`config.mk`:
```
export PLATFORM = asap7
export DESIGN_NAME = mag_timer
export DESIGN_NICKNAME = d
export VERILOG_FILES = /design/src/rtl/mag_timer.sv
export SDC_FILE = /design/constraint.sdc
export NUM_CORES = 1
export LEC_CHECK = 0
export BUFFER_PORTS_ARGS = -buffer_cell BUFx3_ASAP7_75t_R
export CORE_MARGIN = 1
export CORE_UTILIZATION = 59
export CORNER = BC
export CTS_CLUSTER_DIAMETER = 8
export DETAILED_ROUTE_END_ITERATION = 16
export GPL_ROUTABILITY_DRIVEN = 0
export PLACE_DENSITY = 0.78
export SLEW_MARGIN = 20
export SYNTH_ARGS = -nofsm -noshare
export SYNTH_HDL_FRONTEND = slang
export SYNTH_SLANG_ARGS = --single-unit
```
`constraint.sdc`:
```
# times in ps, capacitances in fF
create_clock -name clk -period 390 [get_ports clk]
set_input_delay 39 -clock clk [delete_from_list [all_inputs] [get_ports clk]]
set_output_delay 39 -clock clk [all_outputs]
set_load 5 [all_outputs]
```
`src/rtl/mag_timer.sv`:
```
// -----------------------------------------------------------------------------
// mag_timer
//   Countdown cook timer for the magnetron controller. Keypad digits are
//   shifted in as an MM:SS BCD time. While running, the time counts down one
//   second per TICK_DIV timebase strobes. It drives the four display digits,
//   a level timer_done flag (fed to mag_comb_logic) and a one-cycle
//   done_pulse when the countdown reaches 00:00.
//
// Parameters
//   TICK_DIV      tick strobes per one-second decrement (1..255)
//
// Ports
//   clk           system clock, rising edge
//   rst           asynchronous active-high reset
//   tick          one-cycle timebase strobe
//   key_valid     one-cycle strobe, key_digit holds a pressed key
//   key_digit     BCD key code (10..15 ignored)
//   clearn        clear request, high = clear
//   magnetron_on  registered magnetron enable from the downstream latch
//   min_tens/min_ones/sec_tens/sec_ones   BCD display digits
//   timer_done    high whenever all four digits are zero
//   done_pulse    one-cycle pulse when the countdown reaches 00:00
//   running       high while in RUN
//
// All outputs are registered; there is no combinational input-to-output path.
// -----------------------------------------------------------------------------
module mag_timer #(
   parameter int TICK_DIV = 1
) (
   input  logic       clk,
   input  logic       rst,
   input  logic       tick,
   input  logic       key_valid,
   input  logic [3:0] key_digit,
   input  logic       clearn,
   input  logic       magnetron_on,
   output logic [3:0] min_tens,
   output logic [3:0] min_ones,
   output logic [3:0] sec_tens,
   output logic [3:0] sec_ones,
   output logic       timer_done,
   output logic       done_pulse,
   output logic       running
);

   typedef enum logic [2:0] {
      IDLE  = 3'd0,
      ENTRY = 3'd1,
      RUN   = 3'd2,
      PAUSE = 3'd3,
      DONE  = 3'd4
   } state_t;

   localparam logic [7:0] PRESC_LAST = 8'(TICK_DIV - 1);

   state_t      state_reg, state_next;
   // Packed as {min_tens, min_ones, sec_tens, sec_ones}; digit gi lives at [gi*4 +: 4].
   logic [15:0] digits_reg, digits_next;
   logic [7:0]  presc_reg, presc_next;
   logic        timer_done_reg, done_pulse_reg, running_reg;
   logic        done_pulse_next;

   logic        key_ok;
   logic [15:0] digits_shift;
   logic [15:0] digits_dec;
   logic [3:0]  digit_zero;
   logic [3:0]  borrow;

   assign key_ok       = key_valid && (key_digit <= 4'd9);
   assign digits_shift = {digits_reg[11:0], key_digit};

   // One-second BCD decrement. A digit borrows when every lower digit is zero;
   // the borrow is computed directly from the zero flags rather than chained.
   // sec_tens wraps to 5 (minute boundary), all other digits wrap to 9.
   // Entered sec_tens values above 5 simply count down from where they are.
   generate
      for (genvar gi = 0; gi < 4; gi++) begin : g_dec
         localparam logic [3:0] WRAP = (gi == 1) ? 4'd5 : 4'd9;

         assign digit_zero[gi] = (digits_reg[gi*4 +: 4] == 4'd0);

         if (gi == 0) begin : g_lsd
            assign borrow[gi] = 1'b1;
         end else begin : g_upper
            assign borrow[gi] = &digit_zero[gi-1:0];
         end

         assign digits_dec[gi*4 +: 4] = !borrow[gi]     ? digits_reg[gi*4 +: 4] :
                                        digit_zero[gi]  ? WRAP :
                                                          digits_reg[gi*4 +: 4] - 4'd1;
      end
   endgenerate

   always_ff @(posedge clk or posedge rst) begin
      if (rst) begin
         state_reg      <= IDLE;
         digits_reg     <= 16'h0000;
         presc_reg      <= 8'd0;
         timer_done_reg <= 1'b1;
         done_pulse_reg <= 1'b0;
         running_reg    <= 1'b0;
      end else begin
         state_reg      <= state_next;
         digits_reg     <= digits_next;
         presc_reg      <= presc_next;
         timer_done_reg <= (digits_next == 16'h0000);
         done_pulse_reg <= done_pulse_next;
         running_reg    <= (state_next == RUN);
      end
   end

   always_comb begin
      state_next      = state_reg;
      digits_next     = digits_reg;
      presc_next      = presc_reg;
      done_pulse_next = 1'b0;

      if (clearn) begin
         state_next  = IDLE;
         digits_next = 16'h0000;
         presc_next  = 8'd0;
      end else begin
         case (state_reg)
            IDLE, DONE: begin
               // magnetron_on is ignored here: timer_done=1 keeps the
               // downstream latch from setting.
               if (key_ok) begin
                  digits_next = digits_shift;
                  if (digits_shift != 16'h0000) begin
                     state_next = ENTRY;
                  end
               end
            end

            ENTRY: begin
               if (key_ok) begin
                  digits_next = digits_shift;
               end
               if (magnetron_on) begin
                  state_next = RUN;
                  presc_next = 8'd0;
               end
            end

            RUN: begin
               // A tick sampled together with the falling magnetron_on is
               // still honoured; the move to PAUSE follows it.
               if (tick) begin
                  if (presc_reg == PRESC_LAST) begin
                     presc_next = 8'd0;
                     if (digits_reg == 16'h0000) begin
                        // Only reachable if an entry was shifted back to zero;
                        // finish quietly instead of wrapping to 99:59.
                        state_next = DONE;
                     end else begin
                        digits_next = digits_dec;
                        if (digits_dec == 16'h0000) begin
                           state_next      = DONE;
                           done_pulse_next = 1'b1;
                        end
                     end
                  end else begin
                     presc_next = presc_reg + 8'd1;
                  end
               end
               if (state_next == RUN && !magnetron_on) begin
                  state_next = PAUSE;
               end
            end

            PAUSE: begin
               // Prescaler is held so the partial second resumes where it stopped.
               if (magnetron_on) begin
                  state_next = RUN;
               end
            end

            default: begin
               state_next = IDLE;
            end
         endcase
      end
   end

   assign min_tens   = digits_reg[15:12];
   assign min_ones   = digits_reg[11:8];
   assign sec_tens   = digits_reg[7:4];
   assign sec_ones   = digits_reg[3:0];
   assign timer_done = timer_done_reg;
   assign done_pulse = done_pulse_reg;
   assign running    = running_reg;

endmodule

```
`asap7_excerpts/config.mk`:
```
# Some lines of asap7/config.mk
# A value set with ?= is a default, which the design's own settings replace.
export DONT_USE_CELLS          = *x1p*_ASAP7* *xp*_ASAP7*
export DONT_USE_CELLS          += SDF* ICG*
export IO_PLACER_H             ?= M4
export IO_PLACER_V             ?= M5
export MIN_ROUTING_LAYER       ?= M2
export MIN_CLK_ROUTING_LAYER   ?= M4
export MAX_ROUTING_LAYER       ?= M7
```
`asap7_excerpts/tech.lef`:
```
# Some lines of asap7/lef/asap7_tech_1x_201209.lef
LAYER M2
  TYPE ROUTING ;
  DIRECTION HORIZONTAL ;
  WIDTH 0.018 ;
  PITCH 0.045 0.036 ;
END M2
LAYER M3
  TYPE ROUTING ;
  DIRECTION VERTICAL ;
  PITCH 0.036 ;
  WIDTH 0.018 ;
END M3
LAYER M4
  TYPE ROUTING ;
  DIRECTION HORIZONTAL ;
  PITCH 0.048 ;
  WIDTH 0.024 ;
END M4
LAYER M5
  TYPE ROUTING ;
  DIRECTION VERTICAL ;
  PITCH 0.048 ;
  WIDTH 0.024 ;
END M5
LAYER M6
  TYPE ROUTING ;
  DIRECTION HORIZONTAL ;
  PITCH 0.064 ;
  WIDTH 0.032 ;
END M6
LAYER M7
  TYPE ROUTING ;
  DIRECTION VERTICAL ;
  PITCH 0.064 ;
  WIDTH 0.032 ;
  TYPE ROUTING ;
  DIRECTION VERTICAL ;
END M7
# Some lines of asap7/lef/asap7sc7p5t_28_R_1x_220121a.lef
SITE asap7sc7p5t
  CLASS CORE ;
  SIZE 0.054 BY 0.270 ;
END asap7sc7p5t
```
`asap7_excerpts/setRC.tcl`:
```
# Some lines of asap7/setRC.tcl
# kohm/um and fF/um, for estimates until the routed wires are extracted.
set_layer_rc -layer M2 -resistance 4.62311E-02 -capacitance 1.84542E-01
set_layer_rc -layer M3 -resistance 3.63251E-02 -capacitance 1.53955E-01
set_layer_rc -layer M4 -resistance 2.03083E-02 -capacitance 1.89434E-01
set_layer_rc -layer M5 -resistance 1.93005E-02 -capacitance 1.71593E-01
set_layer_rc -layer M6 -resistance 1.18619E-02 -capacitance 1.76146E-01
set_layer_rc -layer M7 -resistance 1.25311E-02 -capacitance 1.47030E-01
set_wire_rc -signal -resistance 3.23151E-02 -capacitance 1.73323E-01
set_wire_rc -clock -resistance 5.13971E-02 -capacitance 1.44549E-01
```
`asap7_excerpts/cells.lib`:
```
/* Parts of the Liberty data used for synthesis and timing (excerpt, values as in the source). It
   holds, for a selection of cell families, the type with the most instances after synthesis of the
   first run. It also covers part of the worst setup path after synthesis of the first run. Delay
   tables are given for some arcs of that path, cut to the rows and columns near its slews and
   loads. Of an arc's conditions, only those that set its delay on the path are kept. Further tables
   are examples, with their first few index points only. Units and nominal conditions, the same in
   each file, are given once. Everything else is left out. */
/* asap7/lib/NLDM/asap7sc7p5t_AO_RVT_FF_nldm_211120.lib.gz */
library (asap7sc7p5t_AO_RVT_FF_nldm_211120) {
  delay_model : table_lookup;
  capacitive_load_unit (1,ff);
  leakage_power_unit : "1pW";
  time_unit : "1ps";
  voltage_unit : "1V";
  nom_temperature : 0;
  nom_voltage : 0.77;
  operating_conditions (PVT_0P77V_0C) {
    process : 1;
    temperature : 0;
    voltage : 0.77;
  }
  lu_table_template (delay_template_7x7_x1) {
    variable_1 : input_net_transition;
    variable_2 : total_output_net_capacitance;
  }
  power_lut_template (power_template_7x7_x1) {
    variable_1 : input_transition_time;
    variable_2 : total_output_net_capacitance;
  }
  cell (AO21x1_ASAP7_75t_R) {
    area : 0.08748;
    leakage_power () {
      value : 82.0151;
    }
    pin (Y) {
      direction : output;
      function : "(A1 * A2) + (B)";
      internal_power () {
        related_pin : "B";
        when : "(!A1 * !A2)";
        rise_power (power_template_7x7_x1) {
          index_1 ("5, 10, 20");
          index_2 ("0.72, 1.44");
          values ( \
            "0.124563, 0.130423", \
            "0.118582, 0.123404", \
            "0.11508, 0.119451" \
          );
        }
      }
    }
    pin (A1) {
      direction : input;
      capacitance : 0.620008;
    }
    pin (A2) {
      direction : input;
      capacitance : 0.634173;
    }
    pin (B) {
      direction : input;
      capacitance : 0.634463;
    }
  }
  cell (AO221x1_ASAP7_75t_R) {
    area : 0.1458;
    pin (Y) {
      direction : output;
      function : "(A1 * A2) + (B1 * B2) + (C)";
      timing () {
        related_pin : "B2";
        timing_sense : positive_unate;
        timing_type : combinational;
        when : "(A1 * !A2 * B1 * !C)";
        cell_rise (delay_template_7x7_x1) {
          index_1 ("5, 10, 20");
          index_2 ("0.72, 1.44");
          values ( \
            "16.7791, 19.3836", \
            "17.6585, 20.2573", \
            "19.414, 21.9975" \
          );
        }
      }
    }
    pin (A1) {
      direction : input;
      capacitance : 0.524398;
    }
    pin (A2) {
      direction : input;
      capacitance : 0.490212;
    }
    pin (B1) {
      direction : input;
      capacitance : 0.570435;
    }
    pin (B2) {
      direction : input;
      capacitance : 0.537586;
    }
    pin (C) {
      direction : input;
      capacitance : 0.534412;
    }
  }
}
/* asap7/lib/NLDM/asap7sc7p5t_INVBUF_RVT_FF_nldm_220122.lib.gz */
library (asap7sc7p5t_INVBUF_RVT_FF_nldm_211120) {
  lu_table_template (delay_template_7x7_x1) {
    variable_1 : input_net_transition;
    variable_2 : total_output_net_capacitance;
  }
  cell (BUFx6f_ASAP7_75t_R) {
    area : 0.1458;
    pin (Y) {
      direction : output;
      function : "A";
      timing () {
        related_pin : "A";
        timing_sense : positive_unate;
        timing_type : combinational;
        cell_rise (delay_template_7x7_x1) {
          index_1 ("10, 20");
          index_2 ("2.88, 5.76, 11.52");
          values ( \
            "12.7552, 14.4453, 17.3573", \
            "15.2904, 17.0001, 19.9247" \
          );
        }
      }
    }
    pin (A) {
      direction : input;
      capacitance : 1.33316;
    }
  }
  cell (INVx1_ASAP7_75t_R) {
    area : 0.04374;
    leakage_power () {
      value : 32.6162;
    }
    pin (Y) {
      direction : output;
      function : "!A";
    }
    pin (A) {
      direction : input;
      capacitance : 0.683716;
    }
  }
}
/* asap7/lib/NLDM/asap7sc7p5t_SIMPLE_RVT_FF_nldm_211120.lib.gz */
library (asap7sc7p5t_SIMPLE_RVT_FF_nldm_250407) {
  lu_table_template (delay_template_7x7) {
    variable_1 : input_net_transition;
    variable_2 : total_output_net_capacitance;
  }
  cell (AND3x1_ASAP7_75t_R) {
    area : 0.08748;
    cell_leakage_power : 64.4823;
    leakage_power () {
      value : 64.4823;
    }
    pin (Y) {
      direction : output;
      function : "(A * B * C)";
    }
    pin (A) {
      direction : input;
      capacitance : 0.653322;
    }
    pin (B) {
      direction : input;
      capacitance : 0.612447;
    }
    pin (C) {
      direction : input;
      capacitance : 0.645417;
    }
  }
  cell (AND4x1_ASAP7_75t_R) {
    area : 0.10206;
    pin (Y) {
      direction : output;
      function : "(A * B * C * D)";
      timing () {
        related_pin : "B";
        timing_sense : positive_unate;
        timing_type : combinational;
        cell_rise (delay_template_7x7) {
          index_1 ("20, 40, 80");
          index_2 ("0.72, 1.44, 2.88");
          values ( \
            "23.2168, 26.0965, 30.9288", \
            "26.3191, 29.2817, 34.2178", \
            "30.9595, 33.9873, 38.9708" \
          );
        }
      }
    }
    pin (A) {
      direction : input;
      capacitance : 0.65759;
    }
    pin (B) {
      direction : input;
      capacitance : 0.613859;
    }
    pin (C) {
      direction : input;
      capacitance : 0.612111;
    }
    pin (D) {
      direction : input;
      capacitance : 0.630056;
    }
  }
  cell (OR5x1_ASAP7_75t_R) {
    area : 0.11664;
    pin (Y) {
      direction : output;
      function : "(A) + (B) + (C) + (D) + (E)";
      timing () {
        related_pin : "E";
        timing_sense : positive_unate;
        timing_type : combinational;
        cell_rise (delay_template_7x7) {
          index_1 ("20, 40");
          index_2 ("1.44, 2.88");
          values ( \
            "21.5725, 25.7456", \
            "26.2391, 30.4113" \
          );
        }
      }
    }
    pin (A) {
      direction : input;
      capacitance : 0.56734;
    }
    pin (B) {
      direction : input;
      capacitance : 0.522478;
    }
    pin (C) {
      direction : input;
      capacitance : 0.520474;
    }
    pin (D) {
      direction : input;
      capacitance : 0.52088;
    }
    pin (E) {
      direction : input;
      capacitance : 0.561649;
    }
  }
  cell (XNOR2x1_ASAP7_75t_R) {
    area : 0.17496;
    pin (Y) {
      direction : output;
      function : "(A * B) + (!A * !B)";
      timing () {
        related_pin : "B";
        timing_sense : positive_unate;
        timing_type : combinational;
        when : "A";
        cell_rise (delay_template_7x7) {
          index_1 ("5, 10, 20");
          index_2 ("0.72, 1.44");
          values ( \
            "14.3222, 15.7682", \
            "15.2475, 16.6891", \
            "16.9695, 18.4264" \
          );
        }
      }
    }
    pin (A) {
      direction : input;
      capacitance : 1.68122;
    }
    pin (B) {
      direction : input;
      capacitance : 1.69924;
    }
  }
}
/* asap7/lib/NLDM/asap7sc7p5t_SEQ_RVT_FF_nldm_220123.lib */
library (asap7sc7p5t_SEQ_RVT_FF_nldm_220123) {
  power_lut_template (passive_power_template_7x1) {
    variable_1 : input_transition_time;
  }
  cell (DFFASRHQNx1_ASAP7_75t_R) {
    area : 0.37908;
    leakage_power () {
      value : 190.671;
    }
    pin (QN) {
      direction : output;
      function : "IQN";
    }
    pin (CLK) {
      direction : input;
      capacitance : 0.503152;
      internal_power () {
        when : "(!D * !RESETN * !SETN * !QN)";
        rise_power (passive_power_template_7x1) {
          index_1 ("5, 10, 20");
          values ( \
            "0.3345, 0.32966, 0.324972" \
          );
        }
      }
    }
    pin (D) {
      direction : input;
      capacitance : 0.623429;
    }
    pin (RESETN) {
      direction : input;
      capacitance : 0.802909;
    }
    pin (SETN) {
      direction : input;
      capacitance : 1.16446;
    }
    ff (IQN,IQNN) {
      clear : "!SETN";
      clocked_on : "CLK";
      next_state : "!D";
      preset : "!RESETN";
    }
  }
}
```
-- After elaboration in Yosys (flattened, before gate mapping)
Index checks and enable logic that the tools add are counted.
- output and inout bits: 19
- bits in registers: 30
- input port bits: 10
- order comparisons: 1
- equal/unequal tests: 8
- muxes and demuxes: 36
- add/subtract/negate cells: 5
- reduce and logical (&&, ||, !) cells: 20
- operators with widths (operator ; number):
    $mux 16 ; 5
    $logic_not 16->1 ; 3
    $mux 3 ; 11
    $mux 8 ; 4
    $pmux 16 s2 ; 1
    $mux 4 ; 7
    $logic_not 4->1 ; 4
    $pmux 8 s2 ; 1
    $reduce_bool 16->1 ; 1
    $sub 4x1->4 const B ; 4
    $eq 3x2->1 const B ; 4
    $pmux 3 s3 ; 1
    $add 8x1->8 const B ; 1
    $logic_not 8->1 ; 1
    $mux 1 ; 6
    $ne 3x3->1 const B ; 2
    $reduce_and 3->1 ; 2
    $le 4x4->1 const B ; 1
    $reduce_or 2->1 ; 2
    $eq 3x1->1 const B ; 1
    $eq 3x3->1 const B ; 1
    $logic_not 3->1 ; 1
    $reduce_bool 3->1 ; 1
    $reduce_or 3->1 ; 1
    3 further kinds ; 4

-- Logic depth before layout (Yosys ltp)
Gate-level depths: netlist of the first run.
- depth in word-level cells: 16
- gate-level depth with buffers: 10
- mapped depth without buffers: 8

-- Least setup slack after synthesis of the first run
No wires, ideal clock.
- path kind: reg-to-reg
- start: reg digits_reg[1]
- end: reg timer_done_reg, in the netlist timer_done
- library setup time: 14.9 ps
- path buffers: 1
- cell stages (with the launch flop): 10
- period minus slack after synthesis: 287.2 ps
- slack: 102.8 ps
- data arrival time: 272.3 ps
- cell sequence: DFFASRHQNx1 -> AND4x1 -> BUFx6f -> AND5x2 -> OR5x1 -> XNOR2x1 -> AO221x1 -> AND5x1 -> AND4x1 -> AND5x2
- cells in the longest elaborated chain, start to end: 9
- elaborated cells between the ends (all ways): 16
- RTL lines (element ; RTL line ; text):
    start: declaration ; 58 ; logic [15:0] digits_reg, digits_next;
    start signal: assignment ; 104 ; digits_reg <= digits_next;
    parallel branches: the longest is 6 deep, another holds $sub 4x1->4 ; n/a ;
    $pmux 16 s2 * ; 123 ; case (state_reg)
    $mux 16 * ; 118 ; if (clearn) begin
    $logic_not 16->1 * ; 106 ; timer_done_reg <= (digits_next == 16'h0000);
    end signal: assignment ; 106 ;
    end: declaration ; 60 ; logic timer_done_reg, done_pulse_reg, running_reg;
Mark *: on every way between the ends.
A chain may end at the register's enable or synchronous reset.

-- Final worst setup path of the first run
Ends and elaborated chain as after synthesis.

-- Use of the excerpt's cells after synthesis of the first run
- instances and area (cell type ; number ; total area (µm²)):
    INVx1 ; 38 ; 1.662
    DFFASRHQNx1 ; 30 ; 11.372
    AO21x1 ; 20 ; 1.750
    AND3x1 ; 16 ; 1.400
    AND4x1 ; 11 ; 1.123
    BUFx6f ; 4 ; 0.583
    OR5x1 ; 4 ; 0.467
    AO221x1 ; 2 ; 0.292
    XNOR2x1 ; 1 ; 0.175
    types not in the excerpt (33) ; 127 ; 14.988
    all cells ; 253 ; 33.811

-- Cell delays on the worst setup path before layout of the first run
No wires, ideal clock.
- path kind: reg-to-reg
- launch clock arrival: 0.0 ps
- arcs (cell type ; timing arc ; transitions ; input transition (ps) ; output load (fF) ; cell delay (ps) ; arrival at the output (ps)):
    DFFASRHQNx1 ; CLK -> QN ; rise -> rise ; 0.0 ; 5.04 ; 52.1 ; 52.1
    AND4x1 ; B -> Y ; rise -> rise ; 39.8 ; 1.33 ; 28.8 ; 80.9
    BUFx6f ; A -> Y ; rise -> rise ; 14.8 ; 6.56 ; 16.1 ; 96.9
    AND5x2 ; C -> Y ; rise -> rise ; 10.1 ; 4.75 ; 33.9 ; 130.8
    OR5x1 ; E -> Y ; rise -> rise ; 21.8 ; 1.68 ; 22.7 ; 153.5
    XNOR2x1 ; B -> Y ; rise -> rise ; 14.0 ; 0.54 ; 15.6 ; 169.1
    AO221x1 ; B2 -> Y ; rise -> rise ; 16.8 ; 1.24 ; 20.7 ; 189.8
    AND5x1 ; E -> Y ; rise -> rise ; 12.7 ; 0.63 ; 30.0 ; 219.8
    AND4x1 ; D -> Y ; rise -> rise ; 11.8 ; 1.03 ; 23.6 ; 243.4
    AND5x2 ; E -> Y ; rise -> rise ; 12.3 ; 0.62 ; 28.9 ; 272.3
- data arrival time: 272.3 ps
- data required time: 375.1 ps
- slack: 102.8 ps

==> results of run 1 <==
## per-stage QoR
| stage | setup WS, ps | utilization, % |
|---|---|---|
| after floorplan | 103 | - |
| after global placement | 86.8 | 68.9 |
| after detailed placement | 82.9 | 68.9 |
| after CTS | 77.7 | 70.5 |
| after global routing | 72.2 | 70.5 |
| final | 75.0 | 70.5 |
## placed cells by master (no fill, tap or decap), drive strengths merged, types with 6 or more instances in the layout
cell type and n:
BUF 35, AND5 6, TIEHI 30, DFFASRHQN 30, OAI21 6, AND2 14, AND3 16, OA22 12
NAND3 6, NOR2 6, OR3 6, AOI21 8, NAND2 10, AO21 21, OA21 10, AND4 15
INV 42
## area by class of cell
cell class	count	area (sq um)
Timing Repair Buffer	28	2.45
Tie cell	30	1.31
Fill cell	329	16.1
Multi-Input combinational cell	169	19.2
Clock buffer	7	0.773
Sequential cell	30	11.4
Clock inverter	1	0.0875
Tap cell	54	1.57
Inverter	41	1.84
## metal layers
metal	GRT usage [%]	routed length, microns
M6	0	0
M5	2.26	18
M7	0	0
M2	23.0	256
M4	3.22	93
M3	18.8	324
## path summary, 6_finish.rpt
kind | start | to | slack (ps)
worst max-delay path | digits_reg[1]$_DFF_PP0_ | timer_done$_DFF_PP1_ | 75
worst min-delay path | magnetron_on | running$_DFF_PP0_ | 9
worst max register to register | digits_reg[1]$_DFF_PP0_ | timer_done$_DFF_PP1_ | 75
worst min register to register | presc_reg[6]$_DFFE_PP0P_ | presc_reg[6]$_DFFE_PP0P_ | 52
max in group asynchronous | rst | timer_done$_DFF_PP1_ | 283
min in group asynchronous | rst | digits_reg[13]$_DFF_PP0_ | 45
## cell families (layout without fill, tap and decap cells)
family,after synthesis,after routing,share of synthesized area (%)
compound gates,72,72,24.8
xor+xnor,7,7,3.36
buf+inv,53,77,9.53
flops,30,30,33.6
other cells,1,30,0.129
simple gates,90,90,28.5
## power by group through the flow
stage | registers, mW | clock network [mW] | logic, mW
final | 0.0770 | 0.0896 | 0.101
after global routing | 0.0773 | 0.0934 | 0.104
after CTS | 0.0769 | 0.0904 | 0.100
after detailed placement | 0.0792 | 0 | 0.0998
after global placement | 0.0791 | 0 | 0.0994
after floorplan | 0.0771 | 0 | 0.0906
==> summary.txt, run 1 <==
Drt total wl: 692 microns
Die X-Extent: 9.57 microns
Clock group share of total power: 33.5%
Min Hold Slack: 8.98 ps
Post-CTS Setup Repair Bufs: 0
Switching share of total power: 38.9%
Worst Path Buf+Inv: 0
Total power: 0.267 mW
Gate power share: 37.7%
Buffers on Ports: 28
Clock skew: 3.51 ps
Placed insts: 352
Post-DR vias/cell: 7.28
Initial Utilization: 61.8%
DIE AREA: 91.6 sq um
R2r worst-path depth: 8
Clk Latency, worst-skew pair: 38 ps
Final non-filler cell total: 360
Max Fclk: 3.17 GHz
Global-route wire length before repair: 1110 microns
Max FFs per register: 16
DRT Pass-1 Iters: 3
Kind of critical path: reg -> reg
Placed Area: 37.7 sq um
Synth cell types: 42
NumNets Final: 315
DR vias: 2621
Antenna cells: 0
Setup violations, final: 0
Most instantiated cells after synthesis: INVx1, DFFASRHQNx1, AO21x1, AND3x1
Max-slew headroom: 41.7%
Root Driver: BUFx2
CP Depth: 8
Type of the worst min-delay path: in -> reg
Critical Path RT: 414 ps
Leak: 21.9 nW
# DRC: 0
Setup TNS: 0 ps
Count leader, synth: INVx1
CP peak stage delay: 61 ps
Net switching power figure: 0.104 mW
Layout cell share with drive strength beyond 1: 32.0%
Final instance area: 38.6 sq um
Hold Path Cell Cnt: 2
Worst Path Max Fanout: 8
Slowest cell on the critical path: DFFASRHQNx1
Syn-to-layout area delta: 14.1%
CTS Buffer Depth: 2
Yosys reg bits: 30
Detailed placement HPWL: 526 microns
Hold_buf cts: 0
Crit end category: flop
CTS resizes: 0
Mapped Avg Cell Area: 0.134 sq um
Worst-margin pin slew: 187 ps
Period utilization: 80.8%
Synth Cell Area: 33.8 sq um
Post-route ant nets: 0
Post-Syn Instances: 253
RSZ-0062 raised after global routing: false
Vias in the first global route: 2374
Crit path DAT: 339 ps
Status: completed
Clk pin slew, worst setup/hold paths: 23 ps
Num ports: 29
Worst path top cell family by delay: simple AND/OR/NAND/NOR gates
Core Rows: 27
Max Slew Vio Count: 0
Most area-consuming cells after synthesis: DFFASRHQNx1, AO21x1, OA22x2
Pwr Density: 6930 nW/um^2
Post-synth top flop: DFFASRHQNx1
WL/cell: 1.92 microns
1st-iter DRT viols: 84
Sequential share of the synthesized area: 33.6%
Remaining global-route overflow: 0
Yosys top cell by area: DFFASRHQNx1
Crit-path cells: AND4x1 > AND5x2 > OR5x1 > XNOR2x1 > AO221x1 > AND5x1 > AND4x1 > AND5x2
Max-Cap Viols: 0
Reg power frac: 28.8%
Int Power: 0.163 mW
Synth warn: 1
Post-synthesis async set-or-reset flop share: 100%
Tot GR Track Use: 9.69%
Final Hold Fails: 0
Worst IR Drop VDD: 2020 uV
H-tree depth: 2
TritonCTS clock tree: done
Yosys top cell area share: 33.6%
Tmin final: 315 ps
Largest net degree at the start of global routing: 31
Num CTS Buffers: 5
Core Area: 54.7 sq um
CP Launch Type: flop
DIE HEIGHT: 9.57 microns
Clock sink total: 30
(Power assumes the default switching activity.)
==> run 2, diff against run 1 <==
clock period = 310 ps   (was 390 ps; I/O delays follow)
==> run 2 against run 1 <==
  * Clock-buffer cell count increased by 1
  * Combinational power increased by 35%
  * First-iteration DRC count decreased by 13%
  * Clock power increased by 28%
  * Hold slack got worse by 7.7 ps
  * Via count increased by 4.3%
  * Total power increased by 29%
  * Design area increased by 3.6%
  * Sequential power increased by 22%
  * Final cell count increased by 4.4%
  * Highest routed layer unchanged
==> summary.txt, run 2 (same netlist as run 1, synthesis figures left out) <==
Fin util: 73.0% (+2.5 points)
Kind of critical path: reg -> reg
Type of the worst min-delay path: in -> reg
Clock sink total: 30 (unchanged)
WHS Endpoint: running$_DFF_PP0_
Status: completed
Num CTS Buffers: 5 (unchanged)
Core Rows: 27 (unchanged)
Worst-margin pin slew: 72.9 ps (-114 ps)
Wire length on M2: 262 microns (+2.3%)
Max-slew headroom: 77.2% (+36 points)
Crit path DAT: 318 ps (-21 ps)
Most frequent cells in the layout: BUFx3, INVx1, DFFASRHQNx1, TIEHIx1, AO21x1
Post-CTS Setup Repair Bufs: 0 (unchanged)
DR vias: 2735 (+4.3%)
Placed Area: 39.1 sq um (+3.7%)
TritonCTS clock tree: done
Clk pin slew, worst setup/hold paths: 23 ps (about the same)
DIE AREA: 91.6 sq um (unchanged)
Syn-to-layout area delta: 18.2%
Detailed placement HPWL: 572 microns (+8.6%)
# DRC: 0 (unchanged)
Initial Utilization: 61.8% (unchanged)
Total power: 0.344 mW (+29%)
Remaining global-route overflow: 0 (unchanged)
Root Driver: BUFx2
Reg2Reg Launch Point: presc_reg[5]$_DFFE_PP0P_
Pwr Density: 8610 nW/um^2 (+24%)
Critical Path RT: 335 ps (-79 ps)
Max-Cap Viols: 0 (unchanged)
Vias in the first global route: 2417 (+1.8%)
Worst R2R Setup Slack: 17 ps (-58 ps)
Worst IR Drop VDD: 2300 uV (+14%)
CTS resizes: 0 (unchanged)
Post-route ant nets: 0 (unchanged)
Layout cell share with drive strength beyond 1: 35.4% (+3.4 points)
Tmin final: 293 ps (-22.0 ps)
Antenna cells: 0 (unchanged)
M4 wire len: 103 microns (+11%)
Die X-Extent: 9.57 microns (unchanged)
Hold Path Cell Cnt: 2 (unchanged)
Final instance area: 40.0 sq um (+3.6%)
Core Area: 54.7 sq um (unchanged)
Largest net degree at the start of global routing: 31 (unchanged)
Number of fill cells: 298 (-9.4%)
Buffers on Ports: 28 (unchanged)
Final non-filler cell total: 376 (+4.4%)
Max FFs per register: 16 (unchanged)
Clock skew: 4.23 ps (+0.713 ps)
Setup TNS: 0 ps (unchanged)
Max Slew Vio Count: 0 (unchanged)
DRT Pass-1 Iters: 4 (+1)
Tot GR Track Use: 10.3% (+0.66 points)
H-tree depth: 2 (unchanged)
Post-DR vias/cell: 7.27 (about the same)
Global-route wire length before repair: 1180 microns (+5.7%)
Most common cell after layout, fill and taps aside: BUFx3
RSZ-0062 raised after global routing: false
Setup violations, final: 0 (unchanged)
Hold_buf cts: 0 (unchanged)
NumNets Final: 331 (+5.1%)
DR WL M3: 360 microns (+11%)
Drt total wl: 742 microns (+7.2%)
Placed insts: 368 (+4.5%)
DIE HEIGHT: 9.57 microns (unchanged)
Final Hold Fails: 0 (unchanged)
Leak: 24.0 nW (+9.7%)
R2r worst-path depth: 8 (unchanged)
Period utilization: 94.5% (+14 points)
Worst R2R End: timer_done$_DFF_PP1_
1st-iter DRT viols: 73 (-13%)
CP Launch Type: flop
Crit end category: flop
WL/cell: 1.97 microns (+2.7%)
Max Fclk: 3.41 GHz (+7.5%)
Worst Path Max Fanout: 8 (unchanged)
Num ports: 29 (unchanged)
Clk Latency, worst-skew pair: 39 ps (about the same)
CTS Buffer Depth: 2 (unchanged)
Min-delay src: magnetron_on
==> run 2: changes by cell type in the layout (fill, tap and decap cells not counted), sizes merged <==
cell,change
BUF,+17
INV,-1
==> run 2: worst max-delay path by stage <==
| stage | slack (ps) | depth (start not counted) | start | endpoint |
|---|---|---|---|---|
| 3_3_place_gp | 26 | 8 | presc_reg[5]$_DFFE_PP0P_ | timer_done$_DFF_PP1_ |
| 2_1_floorplan | 23 | 9 | digits_reg[1]$_DFF_PP0_ | timer_done$_DFF_PP1_ |
| 3_5_place_dp | 24 | 8 | presc_reg[5]$_DFFE_PP0P_ | timer_done$_DFF_PP1_ |
| 4_1_cts | 19 | 8 | presc_reg[5]$_DFFE_PP0P_ | timer_done$_DFF_PP1_ |
| 6_report | 17 | 8 | presc_reg[5]$_DFFE_PP0P_ | timer_done$_DFF_PP1_ |
| 5_1_grt | 16 | 8 | presc_reg[5]$_DFFE_PP0P_ | timer_done$_DFF_PP1_ |
==> run 2: critical path, cell delays in order (launching register included) <==
cell and delay (ps):
DFFASRHQNx1 54, AND4x1 41, NAND3x1 26, OR4x2 36, XNOR2x2 21, OA22x2 17
AND5x1 30, AND4x1 25, AND5x2 29
==> run 2: through the flow <==
stage	hold slack [ps]	setup WS [ps]
floorplan	29.8	22.8
global placement	43.7	25.8
detailed placement	44.0	23.9
CTS	1.42	18.8
global route	0.674	15.7
finish	1.26	17.0
==> run 2: power breakdown <==
group	total [mW]	switching, mW	internal [mW]
sequential	0.0938	0.00408	0.0897
combinational	0.136	0.0752	0.0604
clock	0.115	0.0527	0.0618
total	0.344	0.132	0.212
==> run 2: cell type report <==
type	count	area [sq um]	area share, %
Tap cell	54	1.57	3.94
Multi-Input combinational cell	169	19.2	48.0
Sequential cell	30	11.4	28.5
Clock buffer	8	0.846	2.12
Inverter	41	1.84	4.60
Tie cell	30	1.31	3.28
Timing Repair Buffer	44	3.85	9.63
==> run 2: layer usage <==
layer,vias up,global-route usage [%],part of all wire [%]
M1,1009,-,-
M6,0,0,0
M7,-,0,0
M4,20,3.17,14
M5,0,2.54,2.3
M2,1473,24.7,35
M3,233,20.0,49
==> run 3, diff against run 2 <==
CELL_PAD_IN_SITES_DETAIL_PLACEMENT = 1   (was default)
CELL_PAD_IN_SITES_GLOBAL_PLACEMENT = 1   (was default)
CORE_UTILIZATION = 47   (was 59)
GPL_TIMING_DRIVEN = 0   (was default)
PLACE_DENSITY = 0.77   (was 0.78)
==> run 3 against run 2 <==
  * Sequential cell count is the same
  * Wire length up 3.0%
  * Critical path depth increased by 1
  * Hold slack better by 8.3 ps
  * Via count shrank 2.4%
  * Combinational power rose by 3%
  * Final cell count grew 1.9%
  * Clock-buffer cell count fell by 1
  * Core utilization decreased by 16 points
  * Die area increased by 20%
==> summary.txt, run 3 (same netlist as run 1, synthesis figures left out) <==
Status: completed
DRT Pass-1 Iters: 3 (-1)
Crit path DAT: 330 ps (+12 ps)
Period utilization: 98.8% (+4.2 points)
TritonCTS clock tree: done
Die X-Extent: 10.5 microns (+9.5%)
Leak: 24.3 nW (+1.2%)
Post-DR vias/cell: 6.97 (-4.2%)
CTS resizes: 0 (unchanged)
# DRC: 0 (unchanged)
Layout cell share with drive strength beyond 1: 35.2% (-0.20 points)
Clock skew: 3.03 ps (-1.19 ps)
Initial Utilization: 48.0% (-14 points)
Worst-margin pin slew: 190 ps (+117 ps)
Kind of critical path: reg -> reg
Max-Cap Viols: 0 (unchanged)
Crit end category: flop
Most frequent cells in the layout: INVx1, BUFx3, DFFASRHQNx1, TIEHIx1, AO21x1
Final Hold Fails: 0 (unchanged)
Root Driver: BUFx2
Clk pin slew, worst setup/hold paths: 22 ps (-2 ps)
Final instance area: 40.5 sq um (+1.3%)
Setup violations, final: 0 (unchanged)
Reg2Reg Launch Point: digits_reg[0]$_DFF_PP0_
Remaining global-route overflow: 0 (unchanged)
Syn-to-layout area delta: 19.8%
CTS Buffer Depth: 2 (unchanged)
Critical Path RT: 334 ps (about the same)
Type of the worst min-delay path: in -> reg
Tmin final: 306 ps (+13.1 ps)
Core Area: 70.5 sq um (+29%)
Num CTS Buffers: 5 (unchanged)
1st-iter DRT viols: 65 (-11%)
H-tree depth: 2 (unchanged)
Max Fclk: 3.27 GHz (-4.3%)
Drt total wl: 764 microns (+3.0%)
Max-slew headroom: 40.8% (-36 points)
Clock sink total: 30 (unchanged)
Multi-input gate area: 19.2 sq um (unchanged)
Tot GR Track Use: 8.79% (-1.6 points)
Global-route wire length before repair: 1230 microns (+4.8%)
Antenna cells: 0 (unchanged)
Min-delay src: clearn
Total power: 0.350 mW (+1.7%)
DR WL M3: 370 microns (+2.8%)
DIE AREA: 110 sq um (+20%)
Wire length on M2: 311 microns (+19%)
Setup crit start: digits_reg[0]$_DFF_PP0_
Number of fill cells: 525 (+76%)
Num ports: 29 (unchanged)
Worst R2R End: timer_done$_DFF_PP1_
R2r worst-path depth: 9 (+1)
M4 wire len: 67 microns (-35%)
Max Slew Vio Count: 0 (unchanged)
Worst Path Max Fanout: 8 (unchanged)
Pwr Density: 8630 nW/um^2 (+0.30%)
Worst IR Drop VDD: 2140 uV (-7.0%)
Max FFs per register: 16 (unchanged)
Setup crit end: timer_done$_DFF_PP1_
Detailed placement HPWL: 586 microns (+2.5%)
Post-route ant nets: 0 (unchanged)
DR vias: 2668 (-2.4%)
NumNets Final: 331 (unchanged)
Worst R2R Setup Slack: 4 ps (-13 ps)
Largest net degree at the start of global routing: 31 (unchanged)
Core Rows: 31 (+15%)
Buffers on Ports: 27 (-3.6%)
Placed Area: 39.2 sq um (+0.34%)
Clk Latency, worst-skew pair: 37 ps (-2 ps)
DIE HEIGHT: 10.5 microns (+9.5%)
Most common cell after layout, fill and taps aside: INVx1
CP Launch Type: flop
Vias in the first global route: 2524 (+4.4%)
WL/cell: 1.99 microns (+1.1%)
FF/Latch Area: 11.4 sq um (unchanged)
==> run 3: cell type report <==
class                      count  share of cell area [%]
timing repair buffer          32                    6.88
multi-input combinational    169                    47.3
clock buffer                   7                    2.05
buffer                        12                    3.42
inverter                      41                    4.54
tap                           62                    4.46
tie                           30                    3.24
sequential                    30                    28.1
==> run 3: timing repair <==
action	4_1_cts	5_1_grt
hold endpoints to repair	0	1
setup buffers	1	3
hold buffers	0	1
endpoints found under the setup margin	1	1
==> run 3: how the worst min path moves through the flow <==
stage	to	slack, ps	depth (start not counted)
floorplan	running$_DFF_PP0_	30	1
global placement	running$_DFF_PP0_	44	2
detailed placement	running$_DFF_PP0_	44	2
CTS	running$_DFF_PP0_	1	2
global route	digits_reg[2]$_DFF_PP0_	7	2
finish	digits_reg[2]$_DFF_PP0_	10	2
==> run 3: through the flow <==
stage	instances	util, %	setup WS [ps]	hold WS [ps]	setup TNS (ps)
after floorplan	282	-	22.8	29.8	0
after global placement	371	55.7	2.93	43.6	0
after detailed placement	371	55.7	4.05	43.5	0
after CTS	379	57.0	0.977	0.995	0
after global routing	383	57.4	-0.765	6.78	-0.765
final	383	57.4	3.84	9.58	0
==> run 3: worst max-delay path: stages, from the launching register on <==
cell	delay (ps)
DFFASRHQNx1	58
AND4x1	30
BUFx6f	16
AND5x2	37
OR5x1	25
XNOR2x1	16
AO221x1	22
AND5x1	31
AND4x1	26
AND5x2	30
==> run 3: layer usage <==
| metal | share of wire, % | track usage [%] | vias to the layer above |
|---|---|---|---|
| M2 | 41 | 21.4 | 1491 |
| M1 | - | - | 1008 |
| M5 | 2.0 | 1.99 | 0 |
| M3 | 48 | 17.4 | 149 |
| M6 | 0 | 0 | 0 |
| M4 | 8.8 | 2.02 | 20 |
| M7 | 0 | 0 | - |
==> run 3: power breakdown <==
group          total, mW  internal (mW)  switching [mW]
Sequential        0.0943         0.0898         0.00451
Combinational      0.140         0.0632          0.0763
Clock              0.116         0.0651          0.0508
